==> src/rtl/gpc_c2f_req_buf.sv <==
// rtl/gpc_c2f_req_buf.sv - C2F request FIFO toward the fabric with early stall (optional stats: C2F_REQ_BUF_STATS_EN)
module gpc_c2f_req_buf #(
    parameter int DEPTH        = 8,
    parameter int STALL_MARGIN = 2,
    parameter int ADDR_W       = 32,
    parameter int DATA_W       = 32
) (
    input  logic                       QClk,
    input  logic                       RstQnnnH,
    input  logic                       C2F_ReqValidQ500H,
    input  logic [1:0]                 C2F_ReqOpcodeQ500H,
    input  logic [1:0]                 C2F_ReqThreadIDQ500H,
    input  logic [ADDR_W-1:0]          C2F_ReqAddressQ500H,
    input  logic [DATA_W-1:0]          C2F_ReqDataQ500H,
    output logic                       C2F_RspStall,
    output logic                       FabReqValidQ501H,
    output logic [1:0]                 FabReqOpcodeQ501H,
    output logic [1:0]                 FabReqThreadIDQ501H,
    output logic [ADDR_W-1:0]          FabReqAddressQ501H,
    output logic [DATA_W-1:0]          FabReqDataQ501H,
    input  logic                       FabReqReady,
    output logic [$clog2(DEPTH+1)-1:0] BufCount,
    output logic                       BufOvfErr
`ifdef C2F_REQ_BUF_STATS_EN
    ,
    output logic [15:0]                StatPushCnt,
    output logic [15:0]                StatStallCycCnt,
    output logic [$clog2(DEPTH+1)-1:0] StatMaxOcc
`endif
);

    localparam int PTR_W = $clog2(DEPTH);
    localparam int CNT_W = $clog2(DEPTH+1);
    localparam logic [CNT_W-1:0] CNT_FULL  = CNT_W'(DEPTH);
    localparam logic [CNT_W-1:0] CNT_STALL = CNT_W'(DEPTH - STALL_MARGIN);

    logic [1:0]        op_mem   [DEPTH];
    logic [1:0]        tid_mem  [DEPTH];
    logic [ADDR_W-1:0] addr_mem [DEPTH];
    logic [DATA_W-1:0] data_mem [DEPTH];

    logic [PTR_W-1:0] wr_ptr;
    logic [PTR_W-1:0] rd_ptr;
    logic [CNT_W-1:0] cnt;
    logic [CNT_W-1:0] cnt_nxt;
    logic             stall_q;
    logic             ovf_q;
    logic             buf_valid;
    logic             push;
    logic             pop;
    logic             ovf;

    assign buf_valid = (cnt != '0);
    assign pop       = buf_valid && FabReqReady;
    // A pop in the same cycle frees a slot, so a full buffer still accepts.
    assign push      = C2F_ReqValidQ500H && ((cnt != CNT_FULL) || pop);
    assign ovf       = C2F_ReqValidQ500H && (cnt == CNT_FULL) && !pop;

    // Occupancy after this cycle's push/pop
    always_comb begin
        cnt_nxt = cnt;
        if (push && !pop) begin
            cnt_nxt = cnt + CNT_W'(1);
        end else if (pop && !push) begin
            cnt_nxt = cnt - CNT_W'(1);
        end
    end

    // Pointers, occupancy, registered stall and sticky overflow
    always_ff @(posedge QClk) begin
        if (RstQnnnH) begin
            wr_ptr  <= '0;
            rd_ptr  <= '0;
            cnt     <= '0;
            stall_q <= 1'b0;
            ovf_q   <= 1'b0;
        end else begin
            if (push) begin
                wr_ptr <= wr_ptr + PTR_W'(1);
            end
            if (pop) begin
                rd_ptr <= rd_ptr + PTR_W'(1);
            end
            cnt     <= cnt_nxt;
            stall_q <= (cnt_nxt >= CNT_STALL);
            if (ovf) begin
                ovf_q <= 1'b1;
            end
        end
    end

    // Entry storage; contents are meaningless until covered by the pointers
    always_ff @(posedge QClk) begin
        if (push) begin
            op_mem[wr_ptr]   <= C2F_ReqOpcodeQ500H;
            tid_mem[wr_ptr]  <= C2F_ReqThreadIDQ500H;
            addr_mem[wr_ptr] <= C2F_ReqAddressQ500H;
            data_mem[wr_ptr] <= C2F_ReqDataQ500H;
        end
    end

    assign C2F_RspStall        = stall_q;
    assign BufOvfErr           = ovf_q;
    assign BufCount            = cnt;
    assign FabReqValidQ501H    = buf_valid;
    assign FabReqOpcodeQ501H   = buf_valid ? op_mem[rd_ptr]   : '0;
    assign FabReqThreadIDQ501H = buf_valid ? tid_mem[rd_ptr]  : '0;
    assign FabReqAddressQ501H  = buf_valid ? addr_mem[rd_ptr] : '0;
    assign FabReqDataQ501H     = buf_valid ? data_mem[rd_ptr] : '0;

`ifdef C2F_REQ_BUF_STATS_EN
    logic [15:0]      push_cnt_q;
    logic [15:0]      stall_cyc_q;
    logic [CNT_W-1:0] max_occ_q;

    // Saturating push / stall-cycle counters and occupancy high-water mark
    always_ff @(posedge QClk) begin
        if (RstQnnnH) begin
            push_cnt_q  <= '0;
            stall_cyc_q <= '0;
            max_occ_q   <= '0;
        end else begin
            if (push && (push_cnt_q != 16'hFFFF)) begin
                push_cnt_q <= push_cnt_q + 16'd1;
            end
            if (stall_q && (stall_cyc_q != 16'hFFFF)) begin
                stall_cyc_q <= stall_cyc_q + 16'd1;
            end
            if (cnt_nxt > max_occ_q) begin
                max_occ_q <= cnt_nxt;
            end
        end
    end

    assign StatPushCnt     = push_cnt_q;
    assign StatStallCycCnt = stall_cyc_q;
    assign StatMaxOcc      = max_occ_q;
`endif

endmodule

==> config.mk <==
export PLATFORM = asap7
export DESIGN_NAME = gpc_c2f_req_buf
export DESIGN_NICKNAME = d
export VERILOG_FILES = /design/src/rtl/gpc_c2f_req_buf.sv
export SDC_FILE = /design/constraint.sdc
export NUM_CORES = 1
export LEC_CHECK = 0
export BUFFER_PORTS_ARGS = -buffer_cell BUFx2_ASAP7_75t_R
export CAP_MARGIN = 10
export CORE_MARGIN = 2
export CORE_UTILIZATION = 63
export CORNER = TC
export CTS_BUF_LIST = BUFx8_ASAP7_75t_R
export CTS_CLUSTER_DIAMETER = 20
export CTS_CLUSTER_SIZE = 12
export DETAILED_ROUTE_END_ITERATION = 10
export MAX_ROUTING_LAYER = M5
export PLACE_DENSITY = 0.84
export SLEW_MARGIN = 20
export SYNTH_ARGS = -nofsm -noshare
export SYNTH_HDL_FRONTEND = slang
export SYNTH_SLANG_ARGS = --single-unit
==> constraint.sdc <==
# times in ps, capacitances in fF
create_clock -name QClk -period 660 [get_ports QClk]
set_input_delay 165 -clock QClk [delete_from_list [all_inputs] [get_ports QClk]]
set_output_delay 165 -clock QClk [all_outputs]
set_load 1 [all_outputs]
Yosys cells after proc, flatten, opt, wreduce, memory -nomap -nowiden --
Memory sizes are Yosys's and may differ from the RTL's. A register that Yosys moved wholly into a read port is not among the register bits. Cells that the tools add are included.
Cells by class: $add $sub $neg 4, mux-type cells 16, reduce and logical (&&, ||, !) cells 10, $lt $le $gt $ge 1, equality and inequality tests 2
Operators by type and width (number):
- 32-bit two-way mux | 2
- 3-bit two-way mux | 8
- 4-bit two-way mux | 2
- 3-bit by 1-bit adder with 3-bit output (second input constant) | 2
- 1-bit logical AND | 6
- 4-bit by 1-bit adder with 4-bit output (second input constant) | 1
- 4-bit equality test (second input constant) | 1
- 4-bit by 3-bit >= comparator with 1-bit output (second input constant) | 1
- 2-bit two-way mux | 2
- 4-bit != test (second input constant) | 1
- 4-bit nonzero test | 1
- 4-bit by 1-bit subtractor with 4-bit output (second input constant) | 1
- 1-bit zero test | 2
- 1-bit two-way mux | 2
- 1-bit logical OR | 1
Word-level totals: output and inout bits 75, RAM bits 544, register bits 12, logic and storage cells 42, memories 4, input bits 72
Memory list:
- addr_mem | words 8, width 32, rd ports 1, clocked after Yosys merged registers in 1, wr ports 1, line 39 | logic [ADDR_W-1:0] addr_mem [DEPTH];
- data_mem | words 8, width 32, rd ports 1, clocked after Yosys merged registers in 1, wr ports 1, line 40 | logic [DATA_W-1:0] data_mem [DEPTH];
- op_mem | words 8, width 2, rd ports 1, clocked after Yosys merged registers in 1, wr ports 1, line 37 | logic [1:0] op_mem [DEPTH];
- tid_mem | words 8, width 2, rd ports 1, clocked after Yosys merged registers in 1, wr ports 1, line 38 | logic [1:0] tid_mem [DEPTH];

Logic depth before layout (Yosys ltp) --
Gate-level depths: netlist of run 1.
depth in word-level cells 9, gate-level depth with buffers 9, gate-level depth less buffers 5

Worst setup path before layout of run 1 --
No wires, ideal clock.
path kind flip-flop to output port, start point register with a tool-made name, end point output FabReqDataQ501H[11], buffers on the path 4, path slack 251.1 ps, cell stages (with the launch flop) 8, arrival time 243.9 ps, data required time 495.0 ps, cells stage by stage DFFHQNx1 BUFx2 BUFx2 BUFx2 BUFx2 OA211x2 OR3x1 AND3x1
RTL lines:
- end, declared | line 20 | output logic [DATA_W-1:0] FabReqDataQ501H,

==> out/metrics.cfg, run 1 <==
[outcome]
status=finished, violations left
violations=max-slew violations

[final_layout]
fin_area_sq_um=382
layout-drive-gt1-share=0.213
layout.cells.non_filler=3153
fin_nets=3036
syn_to_final_growth_pct=1.94
antenna-diode-count=0

[clock_network]
numClockSinks=559
ctsResizeCount=0
clockBufferDepth=3
clk_latency_ps=90
htree_levels=2
cts_setup_buffers=0
clkTransAtPathRegs_ps=17
ctsHoldBuffers=0
cts_buffers=52
root_buffer=BUFx8
cts_tree=built

[drt]
drc=0
ant_nets=0
dr.pass1.iters=4
via_count=24430
wire_per_inst_um=2.24
routed_wl_um=7060
vias_per_cell=7.75
drtIter0Drc=686

[floorplanning]
die_h_um=28.4
coreArea_sq_um=584
die_x_um=28.4
rows=89
io_pins=147
die_area_sq_um=806
initial_core_util=0.642

[power]
power_per_cell_area_nw_per_um2=7700
leakage_nw=323
vdd_drop_max_mv=2.31
fin_total_pwr_w=0.00294

[place]
port_buffers=146
postPlaceCellArea_sq_um=372
dp_worst_setup_slack_ps=169
place.gp.congestion=0.584
dp.cells=3087
dp.final_hpwl_um=3870

[sta]
finalSetupTns_ps=0
grt_setup_unrepaired=no
fmax_ghz=1.54
clock_skew_ps=6.94
drv_slew=60
finalCritPeriodShare=0.986
setup_viol_count_final=0
slew-limit-headroom=-0.290
final-hold-violation-count=0
setup_ws_ps=9.06
period_minus_slack_ps=651
tightest_slew_ps=413

[synth]
synth_compound_area_frac=0.221
synth_area_sq_um=375
synth-main-ff-cell=DFFHQNx1
synth_top_area_share=0.435
ys_top_cells_by_area=DFFHQNx1 43%, NOR2x1 13%, AO21x1 9.9%
ys_warn_count=1
synthArstFlopShare=0
synth-simple-area-share=0.249
syn_nets=3048
yosysMostFrequentCell=DFFHQNx1
synth_seq_cells=559
ys_seq_area_frac=0.435
ys_top_cells_by_count=559 x DFFHQNx1, 549 x NOR2x1, 424 x AO21x1, 286 x INVx1, 275 x NAND2x1
synth_comb_area_leader=simple AND/OR/NAND/NOR gates
synth.avg_cell_area_sq_um=0.126
synth_xor_area_frac=0.000856
yosysTopAreaCell=DFFHQNx1
synth-adder-area-share=0
syn_inst=2976
ys_types=28

[worst_setup_path]
start_kind=flop
end_kind=primary output
cp_max_fo=120
worstPathArrival_ps=486
critical_path_class=flop to primary output
critPathRequiredTime_ps=495

[global_routing]
m4_usage=0.0255
track_usage=0.134
grt_overflow_total=0
grt_pass1_wl_um=11100
grt_max_degree=138
grt_pass1_vias=22682
use_m2=0.238
grt.busiest_layer=M2
use_m3=0.212

[job]
maxCapViolCount=0

[min_path]
hold_path_class=flop to flop

==> cells by family (layout without fill, tap and decap cells) <==
| group | count (synthesis) | in the layout |
|---|---|---|
| xor+xnor | 2 | 2 |
| buf+inv | 524 | 523 |
| flops | 559 | 559 |
| simple gates | 1061 | 1061 |
| compound gates | 830 | 830 |
==> report_power, final <==
part           total (W)  leakage [nW]  switching, W  internal, W
clock           0.000589          13.0      0.000313     0.000276
sequential       0.00159           126      0.000184      0.00141
combinational   0.000763           185      0.000299     0.000464
==> sequential cells by signal, summed over array words and instances (netlist names), named ones only <==
signal and cells:
C2F_RspStall 1, data_mem 256, addr_mem 256, BufOvfErr 1
op_mem 16, BufCount 4, wr_ptr 3, rd_ptr 3
tid_mem 16
==> critical path, stage by stage, from the launching register on <==
cell and delay (ps):
DFFHQNx3 104, BUFx10 57, OA211x2 79, OR3x1 30, AND3x1 18, BUFx2 20
==> area by class of cell <==
cell class                      count  area, sq um
Clock buffer                       53         9.27
Inverter                          287         12.6
Sequential cell                   559          163
Multi-Input combinational cell   1893          176
Tap cell                          178         5.19
Clock inverter                     12        0.569
Fill cell                        2902          202
Timing Repair Buffer              171         15.1
==> metrics by stage <==
step | utilization | hold WS, ps
2_1_floorplan | - | 52.0
4_1_cts | 0.654 | 53.7
6_report | 0.654 | 53.3
3_3_place_gp | 0.637 | 53.2
5_1_grt | 0.654 | 56.6
3_5_place_dp | 0.637 | 53.6
==> worst paths after layout <==
kind / start / end / slack (ps) / depth (start not counted)
hold / removal: BufOvfErr / BufOvfErr / 53 / 1
setup reg to reg: BufCount[0] / addr_mem[0][10] / 202 / 6
hold reg to reg: BufOvfErr / BufOvfErr / 53 / 1
setup / recovery: flop / FabReqAddressQ501H[13] / 9 / 5
==> routing by layer <==
layer  vias to the layer above  wire length, um
M5                           0              250
M6                           0                0
M2                       13173             2620
M3                        1347             3410
M4                         158              781
M7                           -                0
M1                        9752                -
==> placed cells by master, fill, tap and decap left out, drive strengths merged <==
cell type	instances
AND2	2
AND3	77
AND4	5
AND5	7
AO21	544
AO22	1
AOI21	7
AOI22	1
BUF	224
DFFHQN	559
INV	299
NAND2	275
NOR2	549
OA21	3
OA211	272
OAI21	2
OR2	2
OR3	140
OR4	1
OR5	3
XNOR2	1
XOR2	1
(Power assumes the default switching activity.)
==> run 2: changes to the inputs <==
PLACE_DENSITY = 0.82   (was 0.84)
==> run 2 against run 1 <==
The run now ends clean; non-clock buffer count grew 22; largest cell class unchanged; clock-buffer cell count unchanged; global-route usage increased by 0.25 points; worst hold slack better by 0.23 ps; critical path type unchanged; sequential share of layout area fell by 0.20 points; wire length up 1.7%; highest routed layer unchanged; final cell count up 0.70%.
==> out/metrics.cfg, run 2 (synthesized netlist as in run 1, its figures left out) <==
[global_routing]
grt_pass1_wl_um=11300
grt_overflow_total=0
track_usage=0.137
grt_max_degree=138
grt_pass1_vias=22624

[final_layout]
syn_to_final_growth_pct=2.42
antenna-diode-count=0
fin_nets=3058
layout-drive-gt1-share=0.219
final_common_cell=DFFHQNx1
reg_top3=addr_mem x256, data_mem x256
n_fill_cell=3036
mostFrequentLayoutCells=556 x DFFHQNx1, 549 x NOR2x1, 424 x AO21x1

[sta]
fmax_ghz=1.59
slew-limit-headroom=0.120
finalSetupTns_ps=0
period_minus_slack_ps=628
clock_skew_ps=6.70
setup_viol_count_final=0
setup_ws_ps=31.9
final-hold-violation-count=0
drv_slew=0
grt_setup_unrepaired=no
finalCritPeriodShare=0.952
tightest_slew_ps=282

[clock_network]
clockBufferDepth=3
clkTransAtPathRegs_ps=18
ctsResizeCount=0
numClockSinks=559
htree_levels=2
cts_setup_buffers=0
cts_buffers=52
cts_tree=built
ctsHoldBuffers=0
root_buffer=BUFx8
clk_latency_ps=90

[drt]
drc=0
wire_per_inst_um=2.26
via_count=24380
dr.pass1.iters=5
drtIter0Drc=722
vias_per_cell=7.68
routed_wl_um=7180
ant_nets=0

[floorplanning]
coreArea_sq_um=584
rows=89
initial_core_util=0.642
die_area_sq_um=806
die_h_um=28.4
io_pins=147
die_x_um=28.4

[place]
dp_worst_setup_slack_ps=160
dp.final_hpwl_um=4090
place.gp.congestion=0.584
port_buffers=146

[outcome]
status=complete, no violations

[power]
vdd_drop_max_mv=2.44
power_per_cell_area_nw_per_um2=7670
leakage_nw=326

[min_path]
hold_path_class=flop to flop

[worst_setup_path]
path_cells=BUFx10 > OA211x2 > OR3x1 > AND3x1 > BUFx2
slowest_stage=DFFHQNx3
end_kind=primary output
start_kind=flop
critPathMaxStageDelay_ps=129
critPathRequiredTime_ps=495
worstPathArrival_ps=463
cp_max_fo=74
critical_path_class=flop to primary output

[job]
maxCapViolCount=0

==> run 2: worst max-delay path, delay by kind of cell (launching register included) <==
kind	cells	cell delay [ps]
DFF	1	129
buffers and inverters	2	83
AOI/OAI and AO/OA	1	62
and+or+nand+nor	2	48
==> run 2: stage by stage <==
stage               power [W]  area (sq um)   util  hold WS (ps)  cells
floorplan             0.00229           375      -          52.0   2976
global placement      0.00236           374  0.641          53.7   3110
detailed placement    0.00238           374  0.641          53.9   3110
CTS                   0.00295           384  0.657          54.1   3175
global route          0.00303           384  0.657          55.9   3175
finish                0.00294           384  0.657          53.5   3175
==> run 2: layer usage <==
metal  vias up  global-route usage  routed length (um)
M1        9796                   -                   -
M2       12993               0.246                2680
M3        1424               0.212                3380
M4         167              0.0304                 872
M5           0              0.0241                 248
M6           0                   -                   0
M7           -                   -                   0
==> run 2: area by class of cell <==
cell class / instances / area (sq um) / share of cell area
Clock buffer: 53 / 9.27 / 0.0242
Clock inverter: 12 / 0.569 / 0.00148
Inverter: 287 / 12.6 / 0.0329
Multi-Input combinational cell: 1893 / 176 / 0.459
Sequential cell: 559 / 163 / 0.425
Tap cell: 178 / 5.19 / 0.0135
Timing Repair Buffer: 193 / 16.9 / 0.0441
==> run 2: where the power goes <==
part / internal [W] / total [W] / switching, W
Combinational: 0.000465 / 0.000761 / 0.000296
Sequential: 0.00141 / 0.00159 / 0.000185
Clock: 0.000276 / 0.000592 / 0.000315
==> run 2: path summary, 6_finish.rpt <==
| kind | startpoint | end | slack [ps] | depth (start not counted) |
|---|---|---|---|---|
| worst max-delay path | flop | FabReqDataQ501H[17] | 32 | 5 |
| worst min-delay path | BufOvfErr | BufOvfErr | 53 | 1 |
| worst max register to register | BufCount[0] | tid_mem[4][0] | 254 | 5 |
| worst min register to register | BufOvfErr | BufOvfErr | 53 | 1 |
==> run 3: changes to the inputs <==
ABC_AREA = 1   (was default)
clock period = 770 ps   (was 660 ps; I/O delays follow)
==> run 3 against run 2 <==
Synthesized cell count fell by 8.9%; final cell count down 8.4%; worst hold slack improved by 11 ps; sequential cell count unchanged; setup slack improved by 69 ps; register-to-register slack better by 85 ps; core utilization grew 0.91 points; die area decreased by 3.3%; sequential power shrank 25%; clock-buffer cell count unchanged; cell area down 2.9%; power fell by 22%; critical endpoint is now FabReqDataQ501H[6]; highest routed layer unchanged.
==> out/metrics.cfg, run 3 <==
[outcome]
status=complete, no violations

[drt]
dr.pass1.iters=4
m2Wirelength_um=2750
via_count=24218
routed_wl_um=7200
wl_m4_um=765
drc=0
ant_nets=0
wire_per_inst_um=2.48
drtIter0Drc=503
vias_per_cell=8.33
m3RoutedLength_um=3430

[floorplanning]
initial_core_util=0.644
die_h_um=27.9
coreArea_sq_um=559
die_area_sq_um=779
die_x_um=27.9
io_pins=147
rows=87

[synth]
synth.avg_cell_area_sq_um=0.133
synth-main-ff-cell=DFFHQNx1
syn_inst=2711
yosysMostFrequentCell=AO21x1
syn_nets=2783
ys_warn_count=1
synth_area_sq_um=360
synthArstFlopShare=0
synth_top_area_share=0.452
yosysTopAreaCell=DFFHQNx1
ys_seq_area_frac=0.452
ys_top_cells_by_count=728 x AO21x1, 559 x DFFHQNx1, 486 x NAND2x1, 481 x OA21x2, 161 x BUFx2
synth_seq_cells=559
ys_top_cells_by_area=DFFHQNx1 45%, AO21x1 18%, OA21x2 14%
ys_types=25

[sta]
setup_ws_ps=101
grt_setup_unrepaired=no
setup_viol_count_final=0
finalSetupTns_ps=0
period_minus_slack_ps=669
tightest_slew_ps=251
clock_skew_ps=5.68
drv_slew=0
fmax_ghz=1.49
finalCritPeriodShare=0.869
final-hold-violation-count=0
slew-limit-headroom=0.215

[worst_setup_path]
critPathRequiredTime_ps=578
reg2reg_from=BufCount[0]
critPathMaxStageDelay_ps=72
critical_path_class=flop to primary output
cp_max_fo=84
path_cells=INVx4 > BUFx10 > AO21x1 > AO21x1 > AO21x1 > AOI21x1 > BUFx2
reg2regPathDepth=6
slowest_stage=DFFHQNx3
reg2reg_slack_ps=339
end_kind=primary output
crit_top_cell=AO21x1
r2r_end=data_mem[1][10]
worstPathArrival_ps=477
start_kind=flop

[global_routing]
grt_pass1_wl_um=11300
grt_pass1_vias=22025
track_usage=0.142
grt_max_degree=213
grt_overflow_total=0

[clock_network]
htree_levels=2
ctsResizeCount=0
cts_tree=built
cts_buffers=52
ctsHoldBuffers=0
numClockSinks=559
cts_setup_buffers=0
clk_latency_ps=90
clkTransAtPathRegs_ps=17
clockBufferDepth=3
root_buffer=BUFx8

[power]
vdd_drop_max_mv=1.75
leakage_nw=350
power_per_cell_area_nw_per_um2=6160
fin_total_pwr_w=0.00230

[final_layout]
n_fill_cell=2776
fin_nets=2793
final_common_cell=AO21x1
syn_to_final_growth_pct=3.45
mostFrequentLayoutCells=728 x AO21x1, 556 x DFFHQNx1, 486 x NAND2x1
final_util=0.667
antenna-diode-count=0
reg_top3=addr_mem x256, data_mem x256
layout-drive-gt1-share=0.280

[min_path]
hold_path_class=flop to flop
holdPathStages=2
min_from=rd_ptr[1]

[place]
dp.final_hpwl_um=4060
place.gp.congestion=0.595
dp_worst_setup_slack_ps=207
port_buffers=146

[job]
maxCapViolCount=0

==> run 3: changes by cell type after synthesis, sizes merged, moves of 4 or more <==
cell   previous run  this run
AND5              7         0
OAI21             2         9
AND3             77         5
AND4              5         1
AOI21             7        72
NAND2           275       493
NOR2            549        81
OA211           272         0
OA21              3       481
BUF             237       228
INV             287        23
OR3             140         2
AO21            544       749
==> run 3: report_power, final <==
group / internal, W / switching, W
Combinational: 0.000338 / 0.000255
Clock: 0.000237 / 0.000273
Sequential: 0.00110 / 0.0000970
==> run 3: routing by layer <==
layer / up-vias / share of wire / global-route usage
M4: 176 / 0.11 / 0.0247
M1: 9233 / - / -
M6: 0 / 0 / -
M5: 0 / 0.036 / 0.0280
M2: 13381 / 0.38 / 0.259
M3: 1428 / 0.48 / 0.219
M7: - / 0 / -
==> run 3: cell families after synthesis <==
family	count (synthesis)	synth area share
AO/OA/AOI/OAI	1311	0.345
buffers and inverters	251	0.0566
flip-flops	559	0.452
XOR/XNOR	2	0.000890
AND/OR/NAND/NOR	588	0.145
==> run 3: worst max-delay path by stage <==
stage	endpoint	slack (ps)	cells after the start
global placement	data_mem[1][1]	211	8
detailed placement	data_mem[1][1]	207	8
floorplan	FabReqDataQ501H[12]	328	5
CTS	FabReqDataQ501H[10]	128	7
finish	FabReqDataQ501H[6]	101	7
global route	FabReqDataQ501H[10]	104	7
==> run 3: worst max-delay path: cells and delay by family, from the launching register on <==
family                 cells  cell delay [ps]
AO/OA/AOI/OAI              4              102
buffers and inverters      3              146
flip-flops                 1               72
==> run 3: through the flow <==
step / instance area [sq um] / hold WS [ps] / instances
2_1_floorplan: 360 / 63.4 / 2711
3_3_place_gp: 362 / 63.0 / 2838
3_5_place_dp: 362 / 63.3 / 2838
4_1_cts: 372 / 65.0 / 2904
5_1_grt: 373 / 66.2 / 2907
6_report: 373 / 64.7 / 2907
==> run 3: final cells by class <==
cell class              count  area (sq um)  area share
well taps                 174          5.07      0.0136
flip-flops and latches    559           163       0.437
repair buffers            184          16.7      0.0447
multi-input cells        1901           177       0.475
clock buffers              53          9.27      0.0249
clock inverters            13         0.671     0.00180
inverters                  23          1.11     0.00297
